--- config.mk ---
export PLATFORM = asap7
export DESIGN_NAME = seg7_mux_driver
export DESIGN_NICKNAME = d
export VERILOG_FILES = /design/src/rtl/seg7_mux_driver.sv
export SDC_FILE = /design/constraint.sdc
export NUM_CORES = 1
export LEC_CHECK = 0
export BUFFER_PORTS_ARGS = -buffer_cell BUFx2_ASAP7_75t_R
export CELL_PAD_IN_SITES_DETAIL_PLACEMENT = 1
export CELL_PAD_IN_SITES_GLOBAL_PLACEMENT = 1
export CORE_MARGIN = 2.5
export CORE_UTILIZATION = 44
export CORNER = BC
export CTS_CLUSTER_DIAMETER = 40
export DETAILED_ROUTE_END_ITERATION = 16
export HOLD_SLACK_MARGIN = 3.0
export PLACE_DENSITY_LB_ADDON = 0.1
export SETUP_SLACK_MARGIN = 30.0
export SLEW_MARGIN = 20
export SYNTH_ARGS = -nofsm -noshare
export SYNTH_HDL_FRONTEND = slang
export SYNTH_SLANG_ARGS = --single-unit
--- constraint.sdc ---
# times in ps, capacitances in fF
create_clock -name clk -period 237 [get_ports clk]
set_input_delay 11.85 -clock clk [delete_from_list [all_inputs] [get_ports clk]]
set_output_delay 11.85 -clock clk [all_outputs]
set_load 5 [all_outputs]
--- src/rtl/seg7_mux_driver.sv ---
// ---------------------------------------------------------------------------
// seg7_mux_driver
//
// Multiplexed seven-segment display driver for the hack computer's
// memory-mapped display output. Drives NUM_DIGITS digits by time-slicing,
// with PWM brightness, a dead time at the start of every digit slot to
// avoid ghosting, and per-digit blanking.
//
// Display data is double-buffered. A load strobe writes the pending buffer.
// The pending buffer is copied to the active buffer only at the end of a
// frame, so a frame never shows a mix of old and new data.
//
// Optional feature: define SEG7_LEADING_ZERO_BLANK_EN to suppress leading
// zeros. The suppression mask is computed when data is committed. Digit 0
// is never suppressed. When the macro is undefined, zeros are always shown.
//
// Ports:
//   clk            system clock
//   reset          asynchronous, active-low reset
//   load           one-cycle strobe; captures digits/dp/blank/bright
//   digits         4*NUM_DIGITS hex nibbles, digit 0 in the LSBs (rightmost)
//   dp             decimal point per digit
//   blank          per-digit force-dark
//   bright         brightness, duty = bright / 2^BRIGHT_BITS
//   seg            segments {G,F,E,D,C,B,A}
//   seg_dp         decimal point segment
//   cc             digit selects, cc[0] drives CC1
//   frame_tick     one-cycle pulse in the cycle after the last slot ends
//   update_pending high while loaded data has not yet been committed
// ---------------------------------------------------------------------------
module seg7_mux_driver #(
    parameter int NUM_DIGITS     = 4,
    parameter int REFRESH_DIV    = 1024,
    parameter int BRIGHT_BITS    = 4,
    parameter int DEAD_CYCLES    = 8,
    parameter int CC_ACTIVE_LOW  = 1,
    parameter int SEG_ACTIVE_LOW = 0
) (
    input  logic                    clk,
    input  logic                    reset,
    input  logic                    load,
    input  logic [4*NUM_DIGITS-1:0] digits,
    input  logic [NUM_DIGITS-1:0]   dp,
    input  logic [NUM_DIGITS-1:0]   blank,
    input  logic [BRIGHT_BITS-1:0]  bright,
    output logic [6:0]              seg,
    output logic                    seg_dp,
    output logic [NUM_DIGITS-1:0]   cc,
    output logic                    frame_tick,
    output logic                    update_pending
);

    localparam int PW = $clog2(REFRESH_DIV);
    localparam int IW = (NUM_DIGITS > 1) ? $clog2(NUM_DIGITS) : 1;

    localparam logic [NUM_DIGITS-1:0] CC_IDLE  = (CC_ACTIVE_LOW != 0) ? '1 : '0;
    localparam logic [6:0]            SEG_IDLE = (SEG_ACTIVE_LOW != 0) ? '1 : '0;
    localparam logic                  DP_IDLE  = (SEG_ACTIVE_LOW != 0);

    logic [PW-1:0] pre_cnt;
    logic [IW-1:0] idx;
    logic          slot_wrap;
    logic          frame_end;

    logic [4*NUM_DIGITS-1:0] pend_digits;
    logic [NUM_DIGITS-1:0]   pend_dp;
    logic [NUM_DIGITS-1:0]   pend_blank;
    logic [BRIGHT_BITS-1:0]  pend_bright;

    logic [4*NUM_DIGITS-1:0] act_digits;
    logic [NUM_DIGITS-1:0]   act_dp;
    logic [NUM_DIGITS-1:0]   act_blank;
    logic [BRIGHT_BITS-1:0]  act_bright;

    logic [4*NUM_DIGITS-1:0] commit_digits;
    logic [NUM_DIGITS-1:0]   commit_dp;
    logic [NUM_DIGITS-1:0]   commit_blank;
    logic [BRIGHT_BITS-1:0]  commit_bright;

    logic [NUM_DIGITS-1:0]   blank_eff;
    logic [3:0]              cur_nibble;
    logic                    cur_dp;
    logic                    cur_blank;
    logic [BRIGHT_BITS-1:0]  phase;
    logic                    lit;
    logic [6:0]              seg_on;
    logic [NUM_DIGITS-1:0]   cc_on;

    assign slot_wrap = (pre_cnt == PW'(REFRESH_DIV - 1));
    assign frame_end = slot_wrap && (idx == IW'(NUM_DIGITS - 1));

    // Slot prescaler and digit index. The index advances when the
    // prescaler wraps and itself wraps after the last digit.
    always_ff @(posedge clk or negedge reset) begin
        if (!reset) begin
            pre_cnt <= '0;
            idx     <= '0;
        end else begin
            pre_cnt <= slot_wrap ? '0 : pre_cnt + PW'(1);
            if (slot_wrap) begin
                idx <= (idx == IW'(NUM_DIGITS - 1)) ? '0 : idx + IW'(1);
            end
        end
    end

    // The commit source is the pending buffer, unless a load arrives on
    // the frame_end cycle itself. In that case the fresh data bypasses
    // straight into the active buffer.
    always_comb begin
        commit_digits = pend_digits;
        commit_dp     = pend_dp;
        commit_blank  = pend_blank;
        commit_bright = pend_bright;
        if (load) begin
            commit_digits = digits;
            commit_dp     = dp;
            commit_blank  = blank;
            commit_bright = bright;
        end
    end

    // Pending buffer always holds the most recent load, so a later commit
    // never resurrects older data. update_pending tracks whether that load
    // has reached the active buffer yet.
    always_ff @(posedge clk or negedge reset) begin
        if (!reset) begin
            pend_digits    <= '0;
            pend_dp        <= '0;
            pend_blank     <= '0;
            pend_bright    <= '0;
            act_digits     <= '0;
            act_dp         <= '0;
            act_blank      <= '0;
            act_bright     <= '0;
            update_pending <= 1'b0;
        end else begin
            if (load) begin
                pend_digits <= digits;
                pend_dp     <= dp;
                pend_blank  <= blank;
                pend_bright <= bright;
            end
            if (frame_end) begin
                act_digits     <= commit_digits;
                act_dp         <= commit_dp;
                act_blank      <= commit_blank;
                act_bright     <= commit_bright;
                update_pending <= 1'b0;
            end else if (load) begin
                update_pending <= 1'b1;
            end
        end
    end

`ifdef SEG7_LEADING_ZERO_BLANK_EN
    logic [NUM_DIGITS-1:0] act_lzb;
    logic [NUM_DIGITS-1:0] commit_lzb;

    // A digit is a leading zero when it and every more-significant digit
    // are zero. Scanning from the top keeps a running "all zero so far".
    always_comb begin
        logic zero_above;
        commit_lzb = '0;
        zero_above = 1'b1;
        for (int i = NUM_DIGITS - 1; i >= 1; i--) begin
            zero_above    = zero_above && (commit_digits[4*i +: 4] == 4'h0);
            commit_lzb[i] = zero_above;
        end
    end

    // The suppression mask is captured alongside the committed data.
    always_ff @(posedge clk or negedge reset) begin
        if (!reset) begin
            act_lzb <= '0;
        end else if (frame_end) begin
            act_lzb <= commit_lzb;
        end
    end

    assign blank_eff = act_blank | act_lzb;
`else
    assign blank_eff = act_blank;
`endif

    // Select the active digit's data for the current slot.
    always_comb begin
        cur_nibble = 4'h0;
        cur_dp     = 1'b0;
        cur_blank  = 1'b1;
        for (int i = 0; i < NUM_DIGITS; i++) begin
            if (idx == IW'(i)) begin
                cur_nibble = act_digits[4*i +: 4];
                cur_dp     = act_dp[i];
                cur_blank  = blank_eff[i];
            end
        end
    end

    // The PWM phase is the top BRIGHT_BITS of the prescaler, so duty
    // resolution scales with the slot length.
    assign phase = pre_cnt[PW-1 -: BRIGHT_BITS];
    assign lit   = (pre_cnt >= PW'(DEAD_CYCLES)) && (phase < act_bright) && !cur_blank;

    // Hex decode, segments ordered {G,F,E,D,C,B,A}, active-high.
    always_comb begin
        seg_on = 7'h00;
        unique case (cur_nibble)
            4'h0: seg_on = 7'h3F;
            4'h1: seg_on = 7'h06;
            4'h2: seg_on = 7'h5B;
            4'h3: seg_on = 7'h4F;
            4'h4: seg_on = 7'h66;
            4'h5: seg_on = 7'h6D;
            4'h6: seg_on = 7'h7D;
            4'h7: seg_on = 7'h07;
            4'h8: seg_on = 7'h7F;
            4'h9: seg_on = 7'h6F;
            4'hA: seg_on = 7'h77;
            4'hB: seg_on = 7'h7C;
            4'hC: seg_on = 7'h39;
            4'hD: seg_on = 7'h5E;
            4'hE: seg_on = 7'h79;
            4'hF: seg_on = 7'h71;
        endcase
    end

    assign cc_on = {{(NUM_DIGITS-1){1'b0}}, 1'b1} << idx;

    // Output registers. Polarity is applied only here, so the internal
    // logic is always active-high and idle values come from the polarity.
    always_ff @(posedge clk or negedge reset) begin
        if (!reset) begin
            cc         <= CC_IDLE;
            seg        <= SEG_IDLE;
            seg_dp     <= DP_IDLE;
            frame_tick <= 1'b0;
        end else begin
            frame_tick <= frame_end;
            if (lit) begin
                cc     <= cc_on ^ CC_IDLE;
                seg    <= seg_on ^ SEG_IDLE;
                seg_dp <= cur_dp ^ DP_IDLE;
            end else begin
                cc     <= CC_IDLE;
                seg    <= SEG_IDLE;
                seg_dp <= DP_IDLE;
            end
        end
    end

endmodule

=== Yosys cells after proc, flatten, opt, wreduce, memory -nomap -nowiden ===
Memory sizes are Yosys's and may differ from the RTL's.
Cells that the tools add are included.

* Bits in read-only memories: 112
* Word-level logic and storage cells: 55
* Input bits: 31
* Flip-flop bits (word level): 82
* Memories: 1

* Reduce and logical (&&, ||, !) cells: 6
* Multiplexer cells: 23
* Add/sub/neg operators: 2
* $lt $le $gt $ge: 2
* Bitwise gates (word level): 1
* Eq/ne operators: 4
* Shifts and indexed selects: 1

{| class="wikitable"
|+ Memories
! memory !! words !! width !! read ports !! clocked after memory_dff !! wr ports !! line !! RTL
|-
| (name not given) || 16 || 7 || 1 || 0 || 0 || 207 || <nowiki>unique case (cur_nibble)</nowiki>
|}

{| class="wikitable"
|+ Operator list
! operator !! number
|-
| $mux W4 || 8
|-
| $mux W16 || 1
|-
| $mux W1 || 11
|-
| $add A10 B1 Y10 const B || 1
|-
| $eq A10 B10 Y1 const B || 1
|-
| $ge A10 B4 Y1 const B || 1
|-
| $mux W10 || 1
|-
| $mux W7 || 1
|-
| $eq A2 B2 Y1 const B || 2
|-
| $lt A4 B4 Y1 || 1
|-
| $not A4 Y4 || 1
|-
| $shl A1 B2 Y4 const A || 1
|-
| $logic_and A1 B1 Y1 || 3
|-
| $add A2 B1 Y2 const B || 1
|-
| $eq A2 B1 Y1 const B || 1
|-
| $logic_not A2 Y1 || 1
|-
| $mux W2 || 1
|-
| $reduce_bool A2 Y1 || 1
|-
| $logic_not A1 Y1 || 1
|}

=== Longest topological paths before layout ===
Gate-level depths: netlist of run 1.

* Depth after elaboration: 8
* Depth in mapped cells: 8
* Depth with buffers taken out: 6

=== Least setup slack after synthesis of run 1 ===
OpenSTA, ideal clock, no wires.

* Path kind: register to register
* From: reg pre_cnt[0]
* To: reg act_digits[10]
* Arrival time: 249.6 ps
* Setup time: 14.7 ps
* Stages on the path, launching flop included: 9
* Period minus slack after synthesis: 264.2 ps
* Path slack: -27.2 ps
* Cells stage by stage: DFFASRHQNx1 -> OR4x1 -> OR3x1 -> OR4x1 -> OR4x1 -> BUFx6f -> BUFx3 -> NAND2x1 -> OA21x2

* Longest elaborated chain between the ends: 2

{| class="wikitable"
|+ RTL lines
! what !! line !! RTL
|-
| from (decl) || 60 || <nowiki>logic [PW-1:0] pre_cnt;</nowiki>
|-
| from (signal assigned) || 99 || <nowiki>pre_cnt <= slot_wrap ? '0 : pre_cnt + PW'(1);</nowiki>
|-
| $eq A10 B10 Y1 || 89 || <nowiki>assign slot_wrap = (pre_cnt == PW'(REFRESH_DIV - 1));</nowiki>
|-
| $logic_and A1 B1 Y1 || 90 || <nowiki>assign frame_end = slot_wrap && (idx == IW'(NUM_DIGITS - 1));</nowiki>
|-
| to (signal assigned) || 144 || <nowiki>act_digits <= commit_digits;</nowiki>
|-
| to (decl) || 70 || <nowiki>logic [4*NUM_DIGITS-1:0] act_digits;</nowiki>
|}

No other way between the ends.
A chain may end at the register's enable or synchronous reset.

=== Worst setup path in the final report of run 1 ===
* From: reg pre_cnt[1]
* To: reg act_dp[0]

* Longest elaborated chain between the ends: 2

{| class="wikitable"
|+ RTL lines
! what !! line !! RTL
|-
| $eq A10 B10 Y1 || 89 ||
|-
| $logic_and A1 B1 Y1 || 90 ||
|-
| to (signal assigned) || 145 || <nowiki>act_dp <= commit_dp;</nowiki>
|-
| to (decl) || 71 || <nowiki>logic [NUM_DIGITS-1:0] act_dp;</nowiki>
|}

No other way between the ends.

==> out/qor.yml, run 1 <==
status: "complete, no violations"
start_util_pct: 46.0
seq_area_frac_synth_pct: 56.0
reg2reg_to: "act_dp[0]$_DFFE_PN0P_"
p_switching_w: 0.000239
core_area_um2: 121
internal_power_w: 0.000608
gp_congestion: 0.523
swShare_pct: 28.2
grt_usage_pct: 5.90
cts_tree: "built"
rows: 40
clkSinkCount: 82
yosysWarnings: 1
ys_ff_latch: 82
grt_pass1_wl_um: 2030
mappedNetlistArea_um2: 55.5
wl_per_cell_um: 1.89
worst-path-buf-inv: 1
regToRegStartpoint: "pre_cnt[1]$_DFF_PN0_"
synth_ff_type: "DFFASRHQNx1"
cp.required_ps: 271
fin_nets: 641
clock_skew_ps: 3.06
cellPowerDensity_nw_per_um2: 10800
drt-pass1-iter-count: 3
comb_power_share_pct: 14.0
via_per_inst: 5.89
hold_class: "in2reg"
syn-instance-count: 347
port_buffers: 44
crit_path_end: "act_dp[0]$_DFFE_PN0P_"
slowest_delay_ps: 45
p_seq_share_pct: 44.4
ys_types: 28
clkTransAtPathRegs_ps: 18
dp_slack_ps: 1.22
maxSlewViolCount: 0
rsz0062_at_grt: "yes"
final_cells: 694
area_growth_pct: 41.0
cp_num_cells: 7
drt_iter0_drc: 124
wl_um: 1310
worstPathArrival_ps: 270
critPathLaunch: "pre_cnt[1]$_DFF_PN0_"
fin_setup_tns_ps: 0
critPathKind: "reg2reg"
clock.fmax_ghz: 4.23
async_reset_ff_share_pct: 100
grt_max_degree: 31
antenna_left: 0
fin_crit_sh_pct: 99.8
hold_viol: 0
cts_max_level: 3
r2r_slack_ps: 0.4
vias: 4090
slowest_stage: "DFFASRHQNx1"
fin_ws_ps: 0.432
drc: 0
io_pins: 45
dp_hpwl_um: 805
p_clk_share_pct: 41.6
cp_cell_sequence: "OR4x1, OR3x2, OR4x1, OR4x2, BUFx12f, NAND2x2, OA21x2"
cts_root_buf: "BUFx4"
hold_ws_ps: 6.71
path_common_cell: "OR4x1"
numCtsBuffers: 9
diodes: 0
syn_avg_cell_area_um2: 0.160
leakagePower_nw: 47.3
clk_latency_ps: 47
die-height_um: 16.2
cp_top_family: "simple AND/OR/NAND/NOR gates"
cts_max_path_buffers: 2
startpoint_type: "register"
cp-end-kind: "register"
ff2ff_path_depth: 7
fin_area_um2: 78.3
dieWidth_um: 16.2
path_max_fanout: 9
drive_above_1_share_pct: 52.3
relSlewSlack_pct: 69.8
dpl_cell_area_um2: 65.8
dpl.cell_count: 559
setup_viol: 0
ir_worst_vdd_mv: 5.94
tightest_slew_ps: 96.8
grt_pass1_vias: 4083
period_needed_ps: 237
die_area_um2: 264
overflow: 0
max_cap_violations: 0
[stage by stage]
stage	utilization [%]	power, W
floorplan	-	0.000434
CTS	63.5	0.000848
global placement	54.5	0.000462
global route	64.8	0.000870
finish	64.8	0.000847
detailed placement	54.5	0.000463
[cells by family after synthesis]
family,Yosys count,share of synthesized area (%)
AOI/OAI and AO/OA,93,17.4
and+or+nand+nor,108,17.8
adders and majority gates,1,0.236
other,1,0.0788
xor gates and xnor gates,9,2.60
buffers and inverters,53,5.88
DFF,82,56.0
[worst min path at each step]
stage	start	cells past startpoint	slack (ps)	end
2_1_floorplan	reset	0	-14	cc[0]$_DFF_PN1_
3_3_place_gp	bright[0]	2	29	pend_bright[0]$_DFF_PN0_
3_5_place_dp	bright[0]	2	29	pend_bright[0]$_DFF_PN0_
4_1_cts	load	4	4	update_pending$_DFFE_PN0P_
5_1_grt	load	4	4	update_pending$_DFFE_PN0P_
6_report	load	4	7	update_pending$_DFFE_PN0P_
[tightest hold or removal path: stages]
cell and delay, ps:
BUFx2 10, BUFx2 15, BUFx2 14, OA21x2 16
[layout make-up]
type	count	area (µm²)
clock buffers	14	1.71
tie cells	82	3.59
inverters	35	1.63
well taps	80	2.33
repair inverters	1	0.117
multi-input cells	212	22.0
clock inverters	1	0.0729
repair buffers	187	15.7
fillers	930	42.5
flip-flops and latches	82	31.1
[power groups by stage]
stage	clock (W)	combinational (W)	sequential, W
floorplan	0	0.0000489	0.000385
global placement	0	0.0000763	0.000386
detailed placement	0	0.0000771	0.000386
CTS	0.000355	0.000116	0.000376
global route	0.000368	0.000125	0.000376
finish	0.000352	0.000119	0.000376
[registers in the layout (all words and copies together), names as in the netlist, 2 cells and up]
| register | cells |
|---|---|
| act_blank | 4 |
| act_bright | 4 |
| act_digits | 16 |
| act_dp | 4 |
| cc | 4 |
| idx | 2 |
| pend_blank | 4 |
| pend_bright | 4 |
| pend_digits | 16 |
| pend_dp | 4 |
| pre_cnt | 10 |
| seg | 7 |
[per-layer routing]
| metal | part of all wire, % | routed length [µm] | track usage, % |
|---|---|---|---|
| M7 | 0 | 0 | 0 |
| M6 | 0 | 0 | 0 |
| M2 | 37 | 482 | 11.9 |
| M4 | 7.8 | 103 | 2.25 |
| M3 | 52 | 678 | 12.4 |
| M5 | 3.7 | 49 | 2.11 |
[cells in the mapped netlist (2+ instances only)]
library cell,n,area [µm²]
OR3x1,12,1.05
AND4x1,5,0.510
AO21x1,15,1.31
XNOR2x2,4,0.642
NAND2x1,55,4.81
OR2x2,4,0.350
OR4x1,5,0.510
DFFASRHQNx1,82,31.1
OA21x2,47,4.80
NOR2x1,2,0.175
BUFx6f,2,0.292
INVx1,34,1.49
OA211x2,15,1.75
BUFx2,13,0.948
XOR2x2,5,0.802
NAND3x1,4,0.642
AND2x2,20,1.75
AO21x2,5,0.510
AOI21x1,3,0.350
OAI21x1,7,0.816
[placed cells by master (no fill, tap or decap), drive strengths merged, types with 2 or more instances in the layout]
master / synthesis / final
AND2: 20 / 20
AND4: 5 / 6
AO21: 20 / 20
AOI21: 3 / 3
BUF: 18 / 201
DFFASRHQN: 82 / 82
INV: 35 / 37
NAND2: 55 / 55
NAND3: 4 / 4
NOR2: 2 / 2
OA21: 47 / 47
OA211: 15 / 15
OAI21: 7 / 7
OR2: 4 / 4
OR3: 12 / 12
OR4: 5 / 5
TIEHI: 1 / 82
XNOR2: 4 / 4
XOR2: 5 / 5
[repair_timing]
action / 4_1_cts / 5_1_grt
gates cloned: 3 / 2
setup buffers: 15 / 9
endpoints found under the hold margin: 87 / 0
endpoints found under the setup margin: 40 / 41
resized for setup: 25 / 14
pin swaps: 9 / 15
hold buffers: 91 / 0
Power figures use the tool's default switching activity.
==> inputs of run 2 (changes only) <==
--- a/config.mk
+++ b/config.mk
@@ -11,10 +11,11 @@
 export CORE_MARGIN = 2.5
 export CORE_UTILIZATION = 44
 export CORNER = BC
-export CTS_CLUSTER_DIAMETER = 40
+export CTS_CLUSTER_DIAMETER = 20
 export DETAILED_ROUTE_END_ITERATION = 16
 export HOLD_SLACK_MARGIN = 3.0
 export PLACE_DENSITY_LB_ADDON = 0.1
+export RECOVER_POWER = 100
 export SETUP_SLACK_MARGIN = 30.0
 export SLEW_MARGIN = 20
 export SYNTH_ARGS = -nofsm -noshare
==> run 2 against run 1 <==
The run now ends with setup timing unresolved; die area stayed put; clock power hardly changed; total power decreased by 0.21%; critical path depth unchanged; global-route usage unchanged; clock-buffer cell count unchanged; final area down 0.35%; combinational power about the same; wire length up 0.15%; first-iteration DRC count is 21% lower; fmax decreased by 0.31%.
==> out/qor.yml, run 2 (synthesized netlist as in run 1, its figures left out) <==
status: "finished, violations left"
violations: "setup timing"
die_area_um2: 264
wl_um: 1320
clk_latency_ps: 47
die-height_um: 16.2
cts_max_path_buffers: 2
diodes: 0
io_pins: 45
fin_ws_ps: -0.295
path_max_fanout: 9
hold_ws_ps: 6.94
fin_crit_sh_pct: 100
vias: 4096
fin_setup_tns_ps: -0.295
dr_wl_m3_um: 681
path_common_cell: "OR4x1"
critPathKind: "reg2reg"
swShare_pct: 28.2
cts_max_level: 3
rsz0062_at_grt: "yes"
grt_max_degree: 31
dieWidth_um: 16.2
cts_root_buf: "BUFx4"
via_per_inst: 5.90
grt_usage_pct: 5.90
cp-end-kind: "register"
worstPathArrival_ps: 271
area_growth_pct: 40.5
wl_per_cell_um: 1.90
numCtsBuffers: 9
dr_wl_m4_um: 101
startpoint_type: "register"
p_clk_share_pct: 41.6
layout_common_cells: "BUFx2 (145), DFFASRHQNx1 (82), TIEHIx1 (82)"
min_path_cells: 4
drive_above_1_share_pct: 52.3
grt_pass1_wl_um: 2030
port_buffers: 44
max_cap_violations: 0
antenna_left: 0
p_seq_share_pct: 44.5
cp.required_ps: 271
clkTransAtPathRegs_ps: 18
hold_viol: 0
fin_nets: 641
leakagePower_nw: 46.9
clock.fmax_ghz: 4.21
dp_hpwl_um: 805
ff2ff_path_depth: 7
cp_cell_sequence: "OR4x1, OR3x2, OR4x1, OR4x2, BUFx12f, NAND2x2, OA21x2"
start_util_pct: 46.0
maxSlewViolCount: 0
drt-pass1-iter-count: 3
period_needed_ps: 237
core_area_um2: 121
relSlewSlack_pct: 69.7
slowest_delay_ps: 45
ir_worst_vdd_mv: 5.94
clkSinkCount: 82
drt_iter0_drc: 98
rows: 40
gp_congestion: 0.523
p_switching_w: 0.000238
final_common_cell: "BUFx2"
drc: 0
setup_viol: 1
comb_power_share_pct: 13.9
grt_pass1_vias: 4083
slowest_stage: "DFFASRHQNx1"
cts_tree: "built"
cellPowerDensity_nw_per_um2: 10800
reg_top3: "act_digits: 16 flops, pend_digits: 16 flops, pre_cnt: 10 flops"
overflow: 0
clock_skew_ps: 3.07
internal_power_w: 0.000607
tightest_slew_ps: 97.0
hold_class: "in2reg"
drt-m2-wl_um: 484
[run 2: cell count changes in the layout (fill, tap and decap cells not counted)]
cell    change
BUFx6f      -3
BUFx3       -4
BUFx2       +7
[run 2: layer usage]
metal  up-vias  part of all wire, %  global-route usage (%)
M5           0                  3.7                    2.11
M6           0                    0                       0
M3         143                   52                    12.4
M2        2335                   37                    11.9
M1        1583                    -                       -
M4          35                  7.7                    2.25
M7           -                    0                       0
[run 2: metrics by stage]
stage          cell area (µm²)  utilization, %  setup WS, ps  std cells  total power [W]
5_1_grt                   78.0            64.6         -5.98        694         0.000868
3_3_place_gp              65.8            54.5          5.64        559         0.000462
3_5_place_dp              65.8            54.5          1.22        559         0.000463
6_report                  78.0            64.6        -0.295        694         0.000845
4_1_cts                   76.6            63.5         0.111        683         0.000848
2_1_floorplan             59.7               -         -17.1        428         0.000434
[run 2: cell type report]
cell class | instances | area [µm²]
fillers | 937 | 42.7
tie cells | 82 | 3.59
flip-flops and latches | 82 | 31.1
repair buffers | 187 | 15.4
clock buffers | 14 | 1.71
repair inverters | 1 | 0.117
clock inverters | 1 | 0.0729
inverters | 35 | 1.63
multi-input cells | 212 | 22.0
well taps | 80 | 2.33
[run 2: repair_timing]
action | in CTS | in global routing
gates cloned | 3 | 2
hold buffers | 91 | 0
setup buffers | 15 | 9
endpoints found under the setup margin | 40 | 41
hold endpoints to repair | 87 | 0
pin swaps | 9 | 15
gates resized for setup | 25 | 14
[run 2: power by group through the flow]
| stage | clock network, W | registers (W) | logic [W] |
|---|---|---|---|
| 6_report | 0.000352 | 0.000376 | 0.000117 |
| 5_1_grt | 0.000368 | 0.000377 | 0.000123 |
| 4_1_cts | 0.000355 | 0.000376 | 0.000116 |
| 3_5_place_dp | 0 | 0.000386 | 0.0000771 |
| 3_3_place_gp | 0 | 0.000386 | 0.0000763 |
| 2_1_floorplan | 0 | 0.000385 | 0.0000489 |
[run 2: worst max-delay path: cells and delay by family (launching register included)]
| kind | cells | cell delay [ps] |
|---|---|---|
| compound gates | 1 | 16 |
| simple gates | 5 | 138 |
| flops | 1 | 45 |
| buf+inv | 1 | 20 |
[run 2: path summary, 6_finish.rpt]
check,from,to,slack (ps)
max in group asynchronous,reset,pend_dp[1]$_DFF_PN0_,182
hold / removal,load,update_pending$_DFFE_PN0P_,7
setup reg to reg,pre_cnt[1]$_DFF_PN0_,act_dp[0]$_DFFE_PN0P_,-0.3
hold reg to reg,pre_cnt[0]$_DFF_PN0_,pre_cnt[0]$_DFF_PN0_,47
min in group asynchronous,reset,cc[2]$_DFF_PN1_,13
setup / recovery,pre_cnt[1]$_DFF_PN0_,act_dp[0]$_DFFE_PN0P_,-0.3
==> inputs of run 3 (changes only) <==
--- a/config.mk
+++ b/config.mk
@@ -5,16 +5,16 @@
 export SDC_FILE = /design/constraint.sdc
 export NUM_CORES = 1
 export LEC_CHECK = 0
-export BUFFER_PORTS_ARGS = -buffer_cell BUFx2_ASAP7_75t_R
 export CELL_PAD_IN_SITES_DETAIL_PLACEMENT = 1
 export CELL_PAD_IN_SITES_GLOBAL_PLACEMENT = 1
 export CORE_MARGIN = 2.5
-export CORE_UTILIZATION = 44
+export CORE_UTILIZATION = 47
 export CORNER = BC
 export CTS_CLUSTER_DIAMETER = 20
 export DETAILED_ROUTE_END_ITERATION = 16
+export DONT_BUFFER_PORTS = 1
 export HOLD_SLACK_MARGIN = 3.0
-export PLACE_DENSITY_LB_ADDON = 0.1
+export PLACE_DENSITY = 0.84
 export RECOVER_POWER = 100
 export SETUP_SLACK_MARGIN = 30.0
 export SLEW_MARGIN = 20
==> run 3 against run 2 <==
The flow finishes with violations (slew limit, setup timing); sequential power about the same; die area decreased by 4.4%; first-iteration DRC count increased by 54%; hold slack got worse by 1.7 ps; clock skew increased by 1.5 ps; critical path type unchanged; largest cell class unchanged.
==> out/qor.yml, run 3 (synthesized netlist as in run 1, its figures left out) <==
die_area_um2: 252
maxSlewViolCount: 34
overflow: 0
grt_pass1_vias: 4111
fin_ws_ps: -8.09
gr-max-usage-layer: "M3"
reg_top3: "act_digits: 16 flops, pend_digits: 16 flops, pre_cnt: 10 flops"
diodes: 0
area_growth_pct: 36.7
fin_area_um2: 75.9
dr_wl_m4_um: 195
path_common_cell: "OR4x1"
cp.required_ps: 273
multiInputGateArea_um2: 22.2
io_pins: 45
drc: 0
fin_nets: 617
worstPathArrival_ps: 281
layout_common_cells: "BUFx2 (125), DFFASRHQNx1 (82), TIEHIx1 (82)"
drt-pass1-iter-count: 4
gp_congestion: 0.547
status: "finished, violations left"
startpoint_type: "register"
rows: 39
fin_crit_sh_pct: 103
cp_cell_sequence: "OR4x1, OR3x2, OR4x1, OR4x1, BUFx10, NAND2x1, OA21x2"
cts_tree: "built"
clock_skew_ps: 4.61
max_cap_violations: 0
dpl_cell_area_um2: 61.7
drive_above_1_share_pct: 50.3
cp_top_family: "simple AND/OR/NAND/NOR gates"
dieWidth_um: 15.9
drt-m2-wl_um: 550
grt_pass1_wl_um: 2240
path_max_fanout: 18
hold_class: "in2async"
dp_hpwl_um: 750
regArea_um2: 31.1
final_common_cell: "BUFx2"
m2_usage_pct: 13.3
fill_cells: 866
final_util_pct: 66.7
drt_iter0_drc: 151
hold_viol: 0
antenna_left: 0
setup_viol: 27
slowest_delay_ps: 45
cellPowerDensity_nw_per_um2: 11300
period_needed_ps: 245
tightest_slew_ps: 337
clk_latency_ps: 50
cts_max_path_buffers: 2
vias: 4622
wl_per_cell_um: 2.65
port_buffers: 0
leakagePower_nw: 44.0
die-height_um: 15.9
wl_um: 1770
dr_wl_m3_um: 959
cts_root_buf: "BUFx4"
clkTransAtPathRegs_ps: 20
numCtsBuffers: 9
core_area_um2: 114
cts_max_level: 3
ir_worst_vdd_mv: 5.61
critPathKind: "reg2reg"
grt_use_m4_pct: 2.78
relSlewSlack_pct: -5.38
rsz0062_at_grt: "yes"
worst-path-buf-inv: 1
violations: "slew limit, setup timing"
start_util_pct: 48.8
grt_max_degree: 81
grt_usage_pct: 6.97
clkSinkCount: 82
cp-end-kind: "register"
slowest_stage: "DFFASRHQNx1"
clock.fmax_ghz: 4.08
via_per_inst: 6.91
use_m3_pct: 15.7
-- run 3: changes by cell type in the layout (fill, tap and decap cells not counted), sizes merged --
cell	before	now
BUF	201	173
AO21	20	21
INV	37	41
-- run 3: what timing repair did --
| action | CTS | global route |
|---|---|---|
| endpoints found under the hold margin | 139 | 7 |
| hold buffers | 109 | 15 |
| setup endpoints to repair | 41 | 42 |
| setup buffers | 9 | 8 |
| cloned | 3 | 3 |
| pin swaps | 15 | 8 |
-- run 3: final timing paths --
path                                             end  depth (start not counted)                 start  slack, ps
setup / recovery           act_digits[2]$_DFFE_PN0P_                          7  pre_cnt[3]$_DFF_PN0_         -8
hold / removal                       cc[3]$_DFF_PN1_                          5                 reset          5
max in group asynchronous            cc[0]$_DFF_PN1_                          5                 reset         40
setup reg to reg           act_digits[2]$_DFFE_PN0P_                          7  pre_cnt[3]$_DFF_PN0_         -8
hold reg to reg                 pre_cnt[0]$_DFF_PN0_                          1  pre_cnt[0]$_DFF_PN0_         48
min in group clk                pend_dp[3]$_DFF_PN0_                          5                 dp[3]         12
-- run 3: layer usage --
layer | share of wire (%) | vias up
M1 | - | 1538
M2 | 31 | 2621
M3 | 54 | 403
M4 | 11 | 60
M5 | 3.7 | 0
M6 | 0 | 0
M7 | 0 | -
-- run 3: power by group --
group,total [W],switching (W),internal (W),leakage [nW]
sequential,0.000377,0.00000901,0.000368,9.04
combinational,0.000124,0.0000637,0.0000607,33.6
clock,0.000357,0.000205,0.000152,1.39
total,0.000859,0.000278,0.000581,44.0
-- run 3: area by class of cell --
| type | instances | area share, % |
|---|---|---|
| clock inverters | 5 | 0.576 |
| repair buffers | 162 | 17.4 |
| repair inverters | 1 | 0.154 |
| multi-input cells | 213 | 29.2 |
| flip-flops and latches | 82 | 41.0 |
| well taps | 78 | 3.00 |
| clock buffers | 11 | 1.75 |
| tie cells | 82 | 4.73 |
| inverters | 35 | 2.19 |
-- run 3: worst min-delay path: cells and delay by family --
kind | cells | cell delay (ps)
buffers and inverters | 5 | 64
-- run 3: through the flow --
stage | power [W] | TNS [ps] | worst slack, ps | std cells | hold WS (ps)
global route | 0.000876 | -199 | -9.94 | 669 | 3.68
CTS | 0.000830 | 0 | 3.61 | 643 | -22.0
finish | 0.000859 | -127 | -8.09 | 669 | 5.26
detailed placement | 0.000439 | 0 | 5.30 | 506 | 2.80
global placement | 0.000437 | 0 | 8.35 | 506 | 2.80
floorplan | 0.000434 | -401 | -17.1 | 428 | -13.9
